**src/rtl/return_address_stack.sv**
```systemverilog
// return_address_stack: hardware call/return stack driving the program counter's data/load pair.
// Calls push pc_in+1 and jump to target; returns pop the top entry back into the counter.
module return_address_stack #(
    parameter int WIDTH = 16,
    parameter int DEPTH = 8
) (
    input  logic                     clk,
    input  logic                     reset,
    input  logic [WIDTH-1:0]         pc_in,
    input  logic [WIDTH-1:0]         target,
    input  logic                     call,
    input  logic                     ret,
    input  logic                     clear_err,
    output logic [WIDTH-1:0]         data,
    output logic                     load,
    output logic [$clog2(DEPTH):0]   depth,
    output logic                     full,
    output logic                     empty,
    output logic                     overflow,
    output logic                     underflow,
    output logic                     conflict
);
    localparam int AW = $clog2(DEPTH);
    localparam logic [AW:0] ONE = (AW+1)'(1);
    localparam logic [AW:0] CAP = (AW+1)'(DEPTH);

    logic [WIDTH-1:0] stack_q [DEPTH];
    logic [WIDTH-1:0] stack_d [DEPTH];
    logic [AW:0]      depth_q, depth_d;
    logic [WIDTH-1:0] data_q, data_d;
    logic             load_q, load_d;
    logic             overflow_q, overflow_d;
    logic             underflow_q, underflow_d;
    logic             conflict_q, conflict_d;
    logic             call_only, ret_only, do_push, do_pop;
    logic [AW-1:0]    wr_idx, top_idx;

    assign full      = depth_q == CAP;
    assign empty     = depth_q == '0;
    assign call_only = call & ~ret;
    assign ret_only  = ret & ~call;
    assign do_push   = call_only & ~full;
    assign do_pop    = ret_only & ~empty;
    assign wr_idx    = depth_q[AW-1:0];
    assign top_idx   = AW'(depth_q - ONE);

    always_comb begin
        stack_d = stack_q;
        if (do_push) stack_d[wr_idx] = pc_in + WIDTH'(1);
        depth_d     = do_push ? depth_q + ONE : do_pop ? depth_q - ONE : depth_q;
        load_d      = call_only | do_pop;
        data_d      = call_only ? target : do_pop ? stack_q[top_idx] : data_q;
        // a new error event in the clearing cycle keeps the flag set
        overflow_d  = (overflow_q & ~clear_err) | (call_only & full);
        underflow_d = (underflow_q & ~clear_err) | (ret_only & empty);
        conflict_d  = (conflict_q & ~clear_err) | (call & ret);
    end

    always_ff @(posedge clk or posedge reset) begin
        if (reset) begin
            stack_q     <= '{default: '0};
            depth_q     <= '0;
            data_q      <= '0;
            load_q      <= 1'b0;
            overflow_q  <= 1'b0;
            underflow_q <= 1'b0;
            conflict_q  <= 1'b0;
        end else begin
            stack_q     <= stack_d;
            depth_q     <= depth_d;
            data_q      <= data_d;
            load_q      <= load_d;
            overflow_q  <= overflow_d;
            underflow_q <= underflow_d;
            conflict_q  <= conflict_d;
        end
    end

    assign data      = data_q;
    assign load      = load_q;
    assign depth     = depth_q;
    assign overflow  = overflow_q;
    assign underflow = underflow_q;
    assign conflict  = conflict_q;
endmodule

```
**config.mk**
```make
export PLATFORM = ihp-sg13g2
export DESIGN_NAME = return_address_stack
export DESIGN_NICKNAME = d
export VERILOG_FILES = /design/src/rtl/return_address_stack.sv
export SDC_FILE = /design/constraint.sdc
export NUM_CORES = 1
export LEC_CHECK = 0
export ABC_CLOCK_PERIOD_IN_PS = 5800
export BUFFER_PORTS_ARGS = -buffer_cell sg13g2_buf_1
export CORE_MARGIN = 20
export CORE_UTILIZATION = 40
export CTS_BUF_LIST = sg13g2_buf_2 sg13g2_buf_4 sg13g2_buf_8
export DETAILED_ROUTE_END_ITERATION = 10
export PLACE_DENSITY = 0.61
export SYNTH_ARGS = -nofsm -noshare
export SYNTH_HDL_FRONTEND = slang
export SYNTH_SLANG_ARGS = --single-unit
```
**constraint.sdc**
```tcl
create_clock -name clk -period 5.8 [get_ports clk]
set_input_delay 0.58 -clock clk [delete_from_list [all_inputs] [get_ports clk]]
set_output_delay 0.58 -clock clk [all_outputs]
set_load 0.02 [all_outputs]
```
==> summary.txt, run 1 <==
GLOBAL ROUTING
------------------------------------------------------------------------------
Combined global-route utilization of all metal layers                    7.39%
GRT busiest layer                                                       Metal2
GR Util Metal3                                                           12.2%
Largest net degree at the start of global routing                           17
First-pass GRT wire length                                            41900 um
Total gr overflow                                                            0
Global routing usage on Metal2                                           17.8%
Antenna violations before repair                                             0
Via count of the first global-routing pass                                6036
Global Route Metal4 Usage                                               0.133%

DIE
------------------------------------------------------------------------------
Die Wd                                                                  223 um
Die height                                                              223 um
Starting utilization of the core area                                    41.3%
Core Region                                                        0.0325 mm^2
I/O pins                                                                    63
Taps Inserted                                                                0
Std-Cell Rows                                                               47
Total Die Area                                                     0.0498 mm^2

CTS
------------------------------------------------------------------------------
Clock Sinks                                                                152
Setup fix buffers added after clock tree synthesis                           0
Clk slew on worst S/H paths                                            0.02 ns
Max Buffers Root-to-Sink                                                     3
H-tree levels                                                                5
# resized after CTS                                                          0
Clock tree from TritonCTS                                                 done
Num CTS Buffers                                                             49
Insertion delay to the later sink of the worst-skew pair               0.31 ns
Hold-fix buffer count after cts                                              0
Buffer cell driving the clock tree root                           sg13g2_buf_8

PWR
------------------------------------------------------------------------------
Leakage                                                                1180 nW
Worst vdd ir                                                           2.07 mV
Total power density per cell area                                  277 mW/mm^2
Power after layout                                                     4.17 mW

WORST SETUP PATH
------------------------------------------------------------------------------
Kind of start point of the critical path                             flip-flop
Required time reported for the critical path endpoint                  5.97 ns
Peak fanout along the critical path                                          8
Crit Path Class                                                        reg2reg
Worst endpoint data arrival time                                       2.21 ns
Worst setup EP type                                                  flip-flop
Number of cells on the worst reg-to-reg path                                 9

LOGIC SYNTHESIS
------------------------------------------------------------------------------
Mean cell area of the mapped netlist                                 18.6 um^2
Dominant cell by count in the synthesized netlist                 sg13g2_dfrbpq_1
Top cells by count, synth                                         152 x sg13g2_dfrbpq_1, 121 x sg13g2_o21ai_1, 120 x sg13g2_nand2_1, 66 x sg13g2_nor2_1, 37 x sg13g2_buf_2
Share of the synthesized area in the top cell type                       55.6%
Number of synthesized register bits                                        152
Post-synthesis cell type with the largest combined area           sg13g2_dfrbpq_1
Number of nets in the synthesized netlist                                  758
Count of distinct cell types in the synthesized netlist                     32
Main area contributors after synthesis                            sg13g2_dfrbpq_1 56%, sg13g2_mux4_1 8.5%, sg13g2_o21ai_1 8.2%
Yosys warning total                                                          1
Cell area after synthesis                                          0.0134 mm^2
Main flop type after synthesis                                    sg13g2_dfrbpq_1
Number of cells produced by synthesis                                      721
Proportion of synthesized chip area in sequential cells                  55.6%

TIMING
------------------------------------------------------------------------------
Pins Over Slew Limit                                                         0
Max Fclk                                                             0.491 GHz
Setup TNS                                                                 0 ns
Pins over their fanout limit                                                 1
Max_slew headroom                                                        77.8%
Actual slew at the worst max-slew pin                                 0.557 ns
Setup-violating endpoint count in the final report                           0
Worst clock skew                                                    0.00806 ns
Post-route fraction of the period consumed by the critical path          35.1%
Setup ws final                                                         3.77 ns
Clock period minus worst slack                                         2.03 ns
Final hold viol count                                                        0
Unrepaired setup endpoints after global routing                             no

FINISH
------------------------------------------------------------------------------
Final Net Count                                                            895
Share of layout cells above drive strength 1                             6.13%
Post-Layout Inst Area                                              0.0151 mm^2
Number of diodes                                                             0
Layout Area Growth over Synthesis                                        12.4%

ROUTING
------------------------------------------------------------------------------
Wire length reported by the detailed router                           27500 um
Initial detailed-routing violation count                                   291
Count of vias placed by the detailed router                               5855
Via count normalized by instance count                                    6.78
Number of iterations in the first detailed-routing pass                      4
Post-route DRC                                                               0
Number of nets with antenna violations after routing                         0
Post-DR wirelength/cell                                                31.8 um

HOLD PATH
------------------------------------------------------------------------------
Hold Path Depth                                                              2
Worst min-delay path class                                             reg2reg

STATUS
------------------------------------------------------------------------------
Violated checks                                                   max-fanout violations
Status                                                            finished with violations

PLACEMENT
------------------------------------------------------------------------------
Dpl ws                                                                 3.60 ns
Final Wtd Congestion                                                     0.483
Port-buffer cells                                                           62
Cell area after placement                                          0.0139 mm^2
Final HPWL from detailed placement                                    20900 um

RUN
------------------------------------------------------------------------------
Max capacitance violation total                                              0

==> routing by layer <==
layer   wire length [um]  vias up
Metal1                 -     2946
Metal2             13900     2790
Metal3             12800      117
Metal4               774        2
Metal5                 7        -
==> logic make-up (layout without fill, tap and decap cells) <==
family / Yosys count / in the layout / share of synthesized area [%]
xor+xnor: 15 / 15 / 1.62
mux: 32 / 32 / 8.80
simple gates: 290 / 290 / 18.3
buf+inv: 81 / 224 / 5.37
compound gates: 151 / 151 / 10.4
flops: 152 / 152 / 55.6
==> final cells by class <==
type	count	area, um^2
clock inverter	8	43.5
timing repair buffer	153	1110
inverter	14	78.0
clock buffer	49	1160
fill	1860	17400
sequential	152	7450
multi-input combinational	488	5240
==> stage by stage <==
stage,instances,hold WS (ns),utilization [%]
final,864,0.283,46.4
after global routing,864,0.292,46.4
after CTS,864,0.283,46.4
after detailed placement,807,0.276,42.7
after global placement,807,0.271,42.7
after floorplan,721,0.262,-
==> sequential cells by signal, summed over array words and instances (netlist names) <==
signal and flops:
conflict 1, data 16, depth 4, load 1, overflow 1, stack_q 128
underflow 1
==> power by group <==
group	switching (mW)	internal (mW)
sequential	0.172	2.08
combinational	0.515	0.462
clock	0.325	0.621
==> worst max-delay path, stage by stage, from the launching register on <==
cell	delay, ns
sg13g2_dfrbpq_1	0.33
sg13g2_buf_1	0.22
sg13g2_buf_1	0.18
sg13g2_buf_1	0.23
sg13g2_nand2_1	0.20
sg13g2_or2_1	0.22
sg13g2_buf_1	0.20
sg13g2_buf_1	0.19
sg13g2_nand2_1	0.07
sg13g2_o21ai_1	0.05
==> worst paths after layout <==
check	from	to	slack [ns]
max in group asynchronous	reset	stack_q[81]	3.99
max	depth[1]	stack_q[11]	3.77
min in group asynchronous	reset	stack_q[61]	0.62
max reg2reg	depth[1]	stack_q[11]	3.77
min	stack_q[108]	stack_q[108]	0.28
min reg2reg	stack_q[108]	stack_q[108]	0.28
==> cell usage in the layout (no fill, tap or decap), drive strengths merged <==
master,instances
or4,9
o21ai,121
mux4,30
nand3b,3
nand2,121
or2,4
and4,2
nor2b,5
mux2,2
nand2b,8
nand4,7
nand3,17
a22oi,7
nor4,21
dfrbpq,152
nor2,66
inv,22
a21o,1
or3,3
a221oi,1
xnor2,10
and2,1
buf,202
xor2,5
a21oi,21
nor3,23
No activity file was read; power rests on OpenSTA's default activity.
==> inputs of run 2 (changes only) <==
ABC_CLOCK_PERIOD_IN_PS = 1900   (was 5800)
clock period = 1.9 ns   (was 5.8 ns; I/O delays follow)
==> summary.txt, run 2 (synthesized netlist as in run 1, its figures left out) <==
FINISH
------------------------------------------------------------------------------
Biggest register                                                       stack_q
Post-Layout Inst Area                                              0.0153 mm^2
Number of flip-flops in the largest register                               128
Final Net Count                                                            908
Number of diodes                                                             0
Leading cell type in the layout, fill and taps excluded           sg13g2_dfrbpq_1
Share of layout cells above drive strength 1                             8.55%
Leading cell types in the layout, fill and taps excluded          152 x sg13g2_dfrbpq_1, 145 x sg13g2_buf_1, 121 x sg13g2_o21ai_1, 120 x sg13g2_nand2_1, 66 x sg13g2_nor2_1
Number of fill cells in the layout                                        1903
Layout Area Growth over Synthesis                                        13.8%
Post-layout instance count excluding filler cells                          877
Area of combinational cells with multiple inputs                  0.00524 mm^2
Area taken by flip-flops and latches                              0.00745 mm^2

ROUTING
------------------------------------------------------------------------------
Number of iterations in the first detailed-routing pass                      4
Initial detailed-routing violation count                                   351
Metal3 wire len                                                       12400 um
Post-route DRC                                                               0
Wire length reported by the detailed router                           27300 um
Count of vias placed by the detailed router                               5937
DR WL Metal4                                                            775 um
Metal2 WL                                                             13900 um
Post-DR wirelength/cell                                                31.1 um
Number of nets with antenna violations after routing                         0
Via count normalized by instance count                                    6.77

TIMING
------------------------------------------------------------------------------
Actual slew at the worst max-slew pin                                 0.506 ns
Setup-violating endpoint count in the final report                           0
Setup TNS                                                                 0 ns
Post-route fraction of the period consumed by the critical path          85.2%
Max_slew headroom                                                        79.8%
Unrepaired setup endpoints after global routing                             no
Clock period minus worst slack                                         1.62 ns
Pins Over Slew Limit                                                         0
Max Fclk                                                             0.618 GHz
Final hold viol count                                                        0
Pins over their fanout limit                                                 1
Worst clock skew                                                    0.00966 ns

CTS
------------------------------------------------------------------------------
Clock Sinks                                                                152
Clk slew on worst S/H paths                                            0.03 ns
Max Buffers Root-to-Sink                                                     3
Buffer cell driving the clock tree root                           sg13g2_buf_8
Clock tree from TritonCTS                                                 done
Insertion delay to the later sink of the worst-skew pair               0.31 ns
# resized after CTS                                                          0
Num CTS Buffers                                                             49
H-tree levels                                                                5
Setup fix buffers added after clock tree synthesis                           0
Hold-fix buffer count after cts                                              0

PWR
------------------------------------------------------------------------------
Total power density per cell area                                  840 mW/mm^2
Worst vdd ir                                                           7.58 mV
Leakage                                                                1160 nW
Power after layout                                                     12.8 mW

WORST SETUP PATH
------------------------------------------------------------------------------
Worst reg-to-reg setup slack                                           0.28 ns
Origin of the worst setup path                                        depth[2]
Peak fanout along the critical path                                          8
Worst reg2reg path endpoint                                        stack_q[43]
Startpoint of the worst-slack reg-to-reg timing path                  depth[2]
Number of cells on the worst reg-to-reg path                                 6
CP endpoint                                                        stack_q[43]
Worst endpoint data arrival time                                       1.79 ns
Kind of start point of the critical path                             flip-flop
Crit Path Class                                                        reg2reg
Worst setup EP type                                                  flip-flop
Required time reported for the critical path endpoint                  2.07 ns

STATUS
------------------------------------------------------------------------------
Violated checks                                                   max-fanout violations
Status                                                            finished with violations

GLOBAL ROUTING
------------------------------------------------------------------------------
Antenna violations before repair                                             0
Total gr overflow                                                            0
First-pass GRT wire length                                            42400 um
Combined global-route utilization of all metal layers                    7.42%
Via count of the first global-routing pass                                6061
Largest net degree at the start of global routing                           17

HOLD PATH
------------------------------------------------------------------------------
Worst min-delay path class                                              in2reg

DIE
------------------------------------------------------------------------------
Die Wd                                                                  223 um
Taps Inserted                                                                0
Std-Cell Rows                                                               47
Total Die Area                                                     0.0498 mm^2
Die height                                                              223 um
Starting utilization of the core area                                    41.3%
I/O pins                                                                    63
Core Region                                                        0.0325 mm^2

PLACEMENT
------------------------------------------------------------------------------
Final Wtd Congestion                                                     0.471
Cell area after placement                                          0.0141 mm^2
Cells after DPL                                                            820
Final HPWL from detailed placement                                    20700 um
Port-buffer cells                                                           62

RUN
------------------------------------------------------------------------------
Max capacitance violation total                                              0

-- run 2: cell types whose count changed in the layout (fill, tap and decap cells not counted), sizes merged --
cell | before | now
buf | 202 | 215
-- run 2: power breakdown --
part	switching, mW	internal (mW)
logic	1.62	1.45
clock network	1.00	1.90
registers	0.510	6.34
-- run 2: worst min path at each step --
| stage | start | to | slack [ns] | depth (start not counted) |
|---|---|---|---|---|
| after CTS | target[4] | data[4] | 0.06 | 3 |
| after global routing | target[4] | data[4] | 0.02 | 3 |
| after floorplan | stack_q[100] | stack_q[100] | 0.26 | 2 |
| after detailed placement | stack_q[116] | stack_q[116] | 0.28 | 2 |
| after global placement | stack_q[89] | stack_q[89] | 0.27 | 2 |
| final | target[4] | data[4] | 0.07 | 3 |
-- run 2: stage by stage --
step           hold WS, ns  worst slack (ns)  util (%)
2_1_floorplan        0.262             0.181         -
3_3_place_gp         0.271             0.281      43.3
3_5_place_dp         0.275             0.283      43.3
4_1_cts             0.0561             0.273      47.0
5_1_grt             0.0155            0.0919      47.0
6_report            0.0678             0.281      47.0
-- run 2: final cells by class --
class	count	share of cell area, %
Clock buffer	49	7.58
Inverter	14	0.523
Clock inverter	8	0.285
Timing Repair Buffer	166	8.48
Multi-Input combinational cell	488	34.3
Sequential cell	152	48.8
-- run 2: layer usage --
layer,GRT usage [%],part of all wire [%],vias to the layer above
Metal1,-,-,2983
Metal2,17.9,51,2830
Metal3,12.3,46,120
Metal4,0.125,2.8,4
Metal5,0,0.38,-
-- run 2: worst max-delay path, stage by stage, from the launching register on --
cell             delay, ns
sg13g2_dfrbpq_1       0.24
sg13g2_buf_1          0.17
sg13g2_nand3b_1       0.25
sg13g2_nor2_1         0.47
sg13g2_buf_2          0.24
sg13g2_nor2_1         0.06
sg13g2_a21oi_1        0.07
==> inputs of run 3 (changes only) <==
==> constraint.sdc (replaced) <==
create_clock -name clk -period 1.9 [get_ports clk]
set_input_delay 0.285 -clock clk [delete_from_list [all_inputs] [get_ports clk]]
set_output_delay 0.285 -clock clk [all_outputs]
set_load 0.02 [all_outputs]
==> summary.txt, run 3 (synthesized netlist as in run 1, its figures left out) <==
STATUS
------------------------------------------------------------------------------
Status                                                            finished with violations
Violated checks                                                   max-fanout violations

CTS
------------------------------------------------------------------------------
Hold-fix buffer count after cts                                              0
Setup fix buffers added after clock tree synthesis                           0
# resized after CTS                                                          0
Clock Sinks                                                                152
H-tree levels                                                                5
Clk slew on worst S/H paths                                            0.03 ns
Num CTS Buffers                                                             49
Buffer cell driving the clock tree root                           sg13g2_buf_8
Clock tree from TritonCTS                                                 done
Insertion delay to the later sink of the worst-skew pair               0.31 ns
Max Buffers Root-to-Sink                                                     3

WORST SETUP PATH
------------------------------------------------------------------------------
Worst setup EP type                                                output port
Worst endpoint data arrival time                                       1.32 ns
CP endpoint                                                               full
Chain of cells forming the critical path                          buf_1 > nor2_1 > nand3_1 > inv_1 > buf_1
Max stage delay cell, worst path                                  sg13g2_dfrbpq_1
Startpoint of the worst-slack reg-to-reg timing path                  depth[1]
Origin of the worst setup path                                        depth[1]
Crit Path Class                                                        reg2out
Worst reg2reg path endpoint                                           data[10]
Worst reg-to-reg setup slack                                           0.39 ns
Peak fanout along the critical path                                          7
Required time reported for the critical path endpoint                  1.62 ns
Cell repeated most along the worst path                           sg13g2_buf_1
Number of cells on the worst reg-to-reg path                                 6
CP peak stage delay                                                    0.23 ns
Kind of start point of the critical path                             flip-flop

DIE
------------------------------------------------------------------------------
Die height                                                              223 um
Starting utilization of the core area                                    41.3%
Std-Cell Rows                                                               47
I/O pins                                                                    63
Total Die Area                                                     0.0498 mm^2
Die Wd                                                                  223 um
Core Region                                                        0.0325 mm^2
Taps Inserted                                                                0

HOLD PATH
------------------------------------------------------------------------------
Worst min-delay path class                                              in2reg

TIMING
------------------------------------------------------------------------------
Worst clock skew                                                    0.00414 ns
Setup TNS                                                                 0 ns
Max_slew headroom                                                        84.1%
Max Fclk                                                             0.624 GHz
Post-route fraction of the period consumed by the critical path          84.3%
Unrepaired setup endpoints after global routing                             no
Pins over their fanout limit                                                 1
Setup-violating endpoint count in the final report                           0
Final hold viol count                                                        0
Pins Over Slew Limit                                                         0
Actual slew at the worst max-slew pin                                 0.400 ns
Clock period minus worst slack                                         1.60 ns

PLACEMENT
------------------------------------------------------------------------------
Cell area after placement                                          0.0141 mm^2
Final HPWL from detailed placement                                    21100 um
Cells after DPL                                                            831
Port-buffer cells                                                           62
Final Wtd Congestion                                                     0.470

GLOBAL ROUTING
------------------------------------------------------------------------------
Combined global-route utilization of all metal layers                    7.58%
Total gr overflow                                                            0
First-pass GRT wire length                                            43300 um
Antenna violations before repair                                             0
Largest net degree at the start of global routing                           17
Via count of the first global-routing pass                                6162

ROUTING
------------------------------------------------------------------------------
Metal2 WL                                                             14600 um
Top routing layer used                                                  Metal5
Number of iterations in the first detailed-routing pass                      5
Number of nets with antenna violations after routing                         0
DR WL Metal4                                                            431 um
Metal3 wire len                                                       12600 um
Initial detailed-routing violation count                                   235
Post-route DRC                                                               0
Via count normalized by instance count                                    6.65
Wire length reported by the detailed router                           27700 um
Count of vias placed by the detailed router                               5908
Post-DR wirelength/cell                                                31.2 um

FINISH
------------------------------------------------------------------------------
Number of flip-flops in the largest register                               128
Biggest register                                                       stack_q
Post-Layout Inst Area                                              0.0153 mm^2
Leading cell type in the layout, fill and taps excluded           sg13g2_buf_1
Number of diodes                                                             0
Final Net Count                                                            919
Share of layout cells above drive strength 1                             7.88%
Layout Area Growth over Synthesis                                        14.2%
Post-layout instance count excluding filler cells                          888
Leading cell types in the layout, fill and taps excluded          161 x sg13g2_buf_1, 152 x sg13g2_dfrbpq_1, 121 x sg13g2_o21ai_1, 120 x sg13g2_nand2_1, 66 x sg13g2_nor2_1
Number of fill cells in the layout                                        1896
Final core utilization                                                   47.1%

PWR
------------------------------------------------------------------------------
Total power density per cell area                                  839 mW/mm^2
Worst vdd ir                                                           8.09 mV
Leakage                                                                1160 nW

RUN
------------------------------------------------------------------------------
Max capacitance violation total                                              0

==> run 3: cell count changes in the layout (fill, tap and decap cells not counted) <==
cell | before | now
sg13g2_buf_1 | 145 | 161
sg13g2_buf_2 | 15 | 11
sg13g2_buf_4 | 4 | 5
sg13g2_buf_8 | 51 | 49
==> run 3: cell type report <==
type                            count  area (um^2)  share of cell area, %
Timing Repair Buffer              177         1340                   8.76
Clock buffer                       49         1160                   7.55
Sequential cell                   152         7450                   48.7
Inverter                           14         79.8                  0.522
Multi-Input combinational cell    488         5240                   34.2
Clock inverter                      8         43.5                  0.285
==> run 3: how the worst min path moves through the flow <==
stage / from / endpoint / slack, ns / cells after the start
floorplan: stack_q[100] / stack_q[100] / 0.26 / 2
finish: target[9] / data[9] / 0.17 / 3
CTS: target[1] / data[1] / 0.15 / 3
detailed placement: stack_q[98] / stack_q[98] / 0.28 / 2
global route: target[13] / data[13] / 0.15 / 3
global placement: stack_q[59] / stack_q[59] / 0.27 / 2
==> run 3: power by group <==
group / internal (mW) / switching (mW)
logic: 1.45 / 1.66
registers: 6.34 / 0.500
clock network: 1.90 / 0.998
==> run 3: per-stage QoR <==
step / hold WS (ns) / power (mW) / setup WS [ns]
6_report: 0.169 / 12.8 / 0.298
3_5_place_dp: 0.276 / 9.98 / 0.233
4_1_cts: 0.148 / 12.9 / 0.279
3_3_place_gp: 0.271 / 9.85 / 0.272
5_1_grt: 0.147 / 13.5 / 0.175
2_1_floorplan: 0.262 / 9.05 / 0.0862
==> run 3: metal layers <==
layer	global-route usage [%]	vias to the layer above
Metal5	0	-
Metal4	0	3
Metal1	-	3001
Metal3	12.4	101
Metal2	18.6	2803
==> run 3: worst max-delay path: cells and delay by family (launching register included) <==
| family | cells | cell delay, ns |
|---|---|---|
| buffers and inverters | 3 | 0.35 |
| AND/OR/NAND/NOR | 2 | 0.43 |
| flip-flops | 1 | 0.23 |
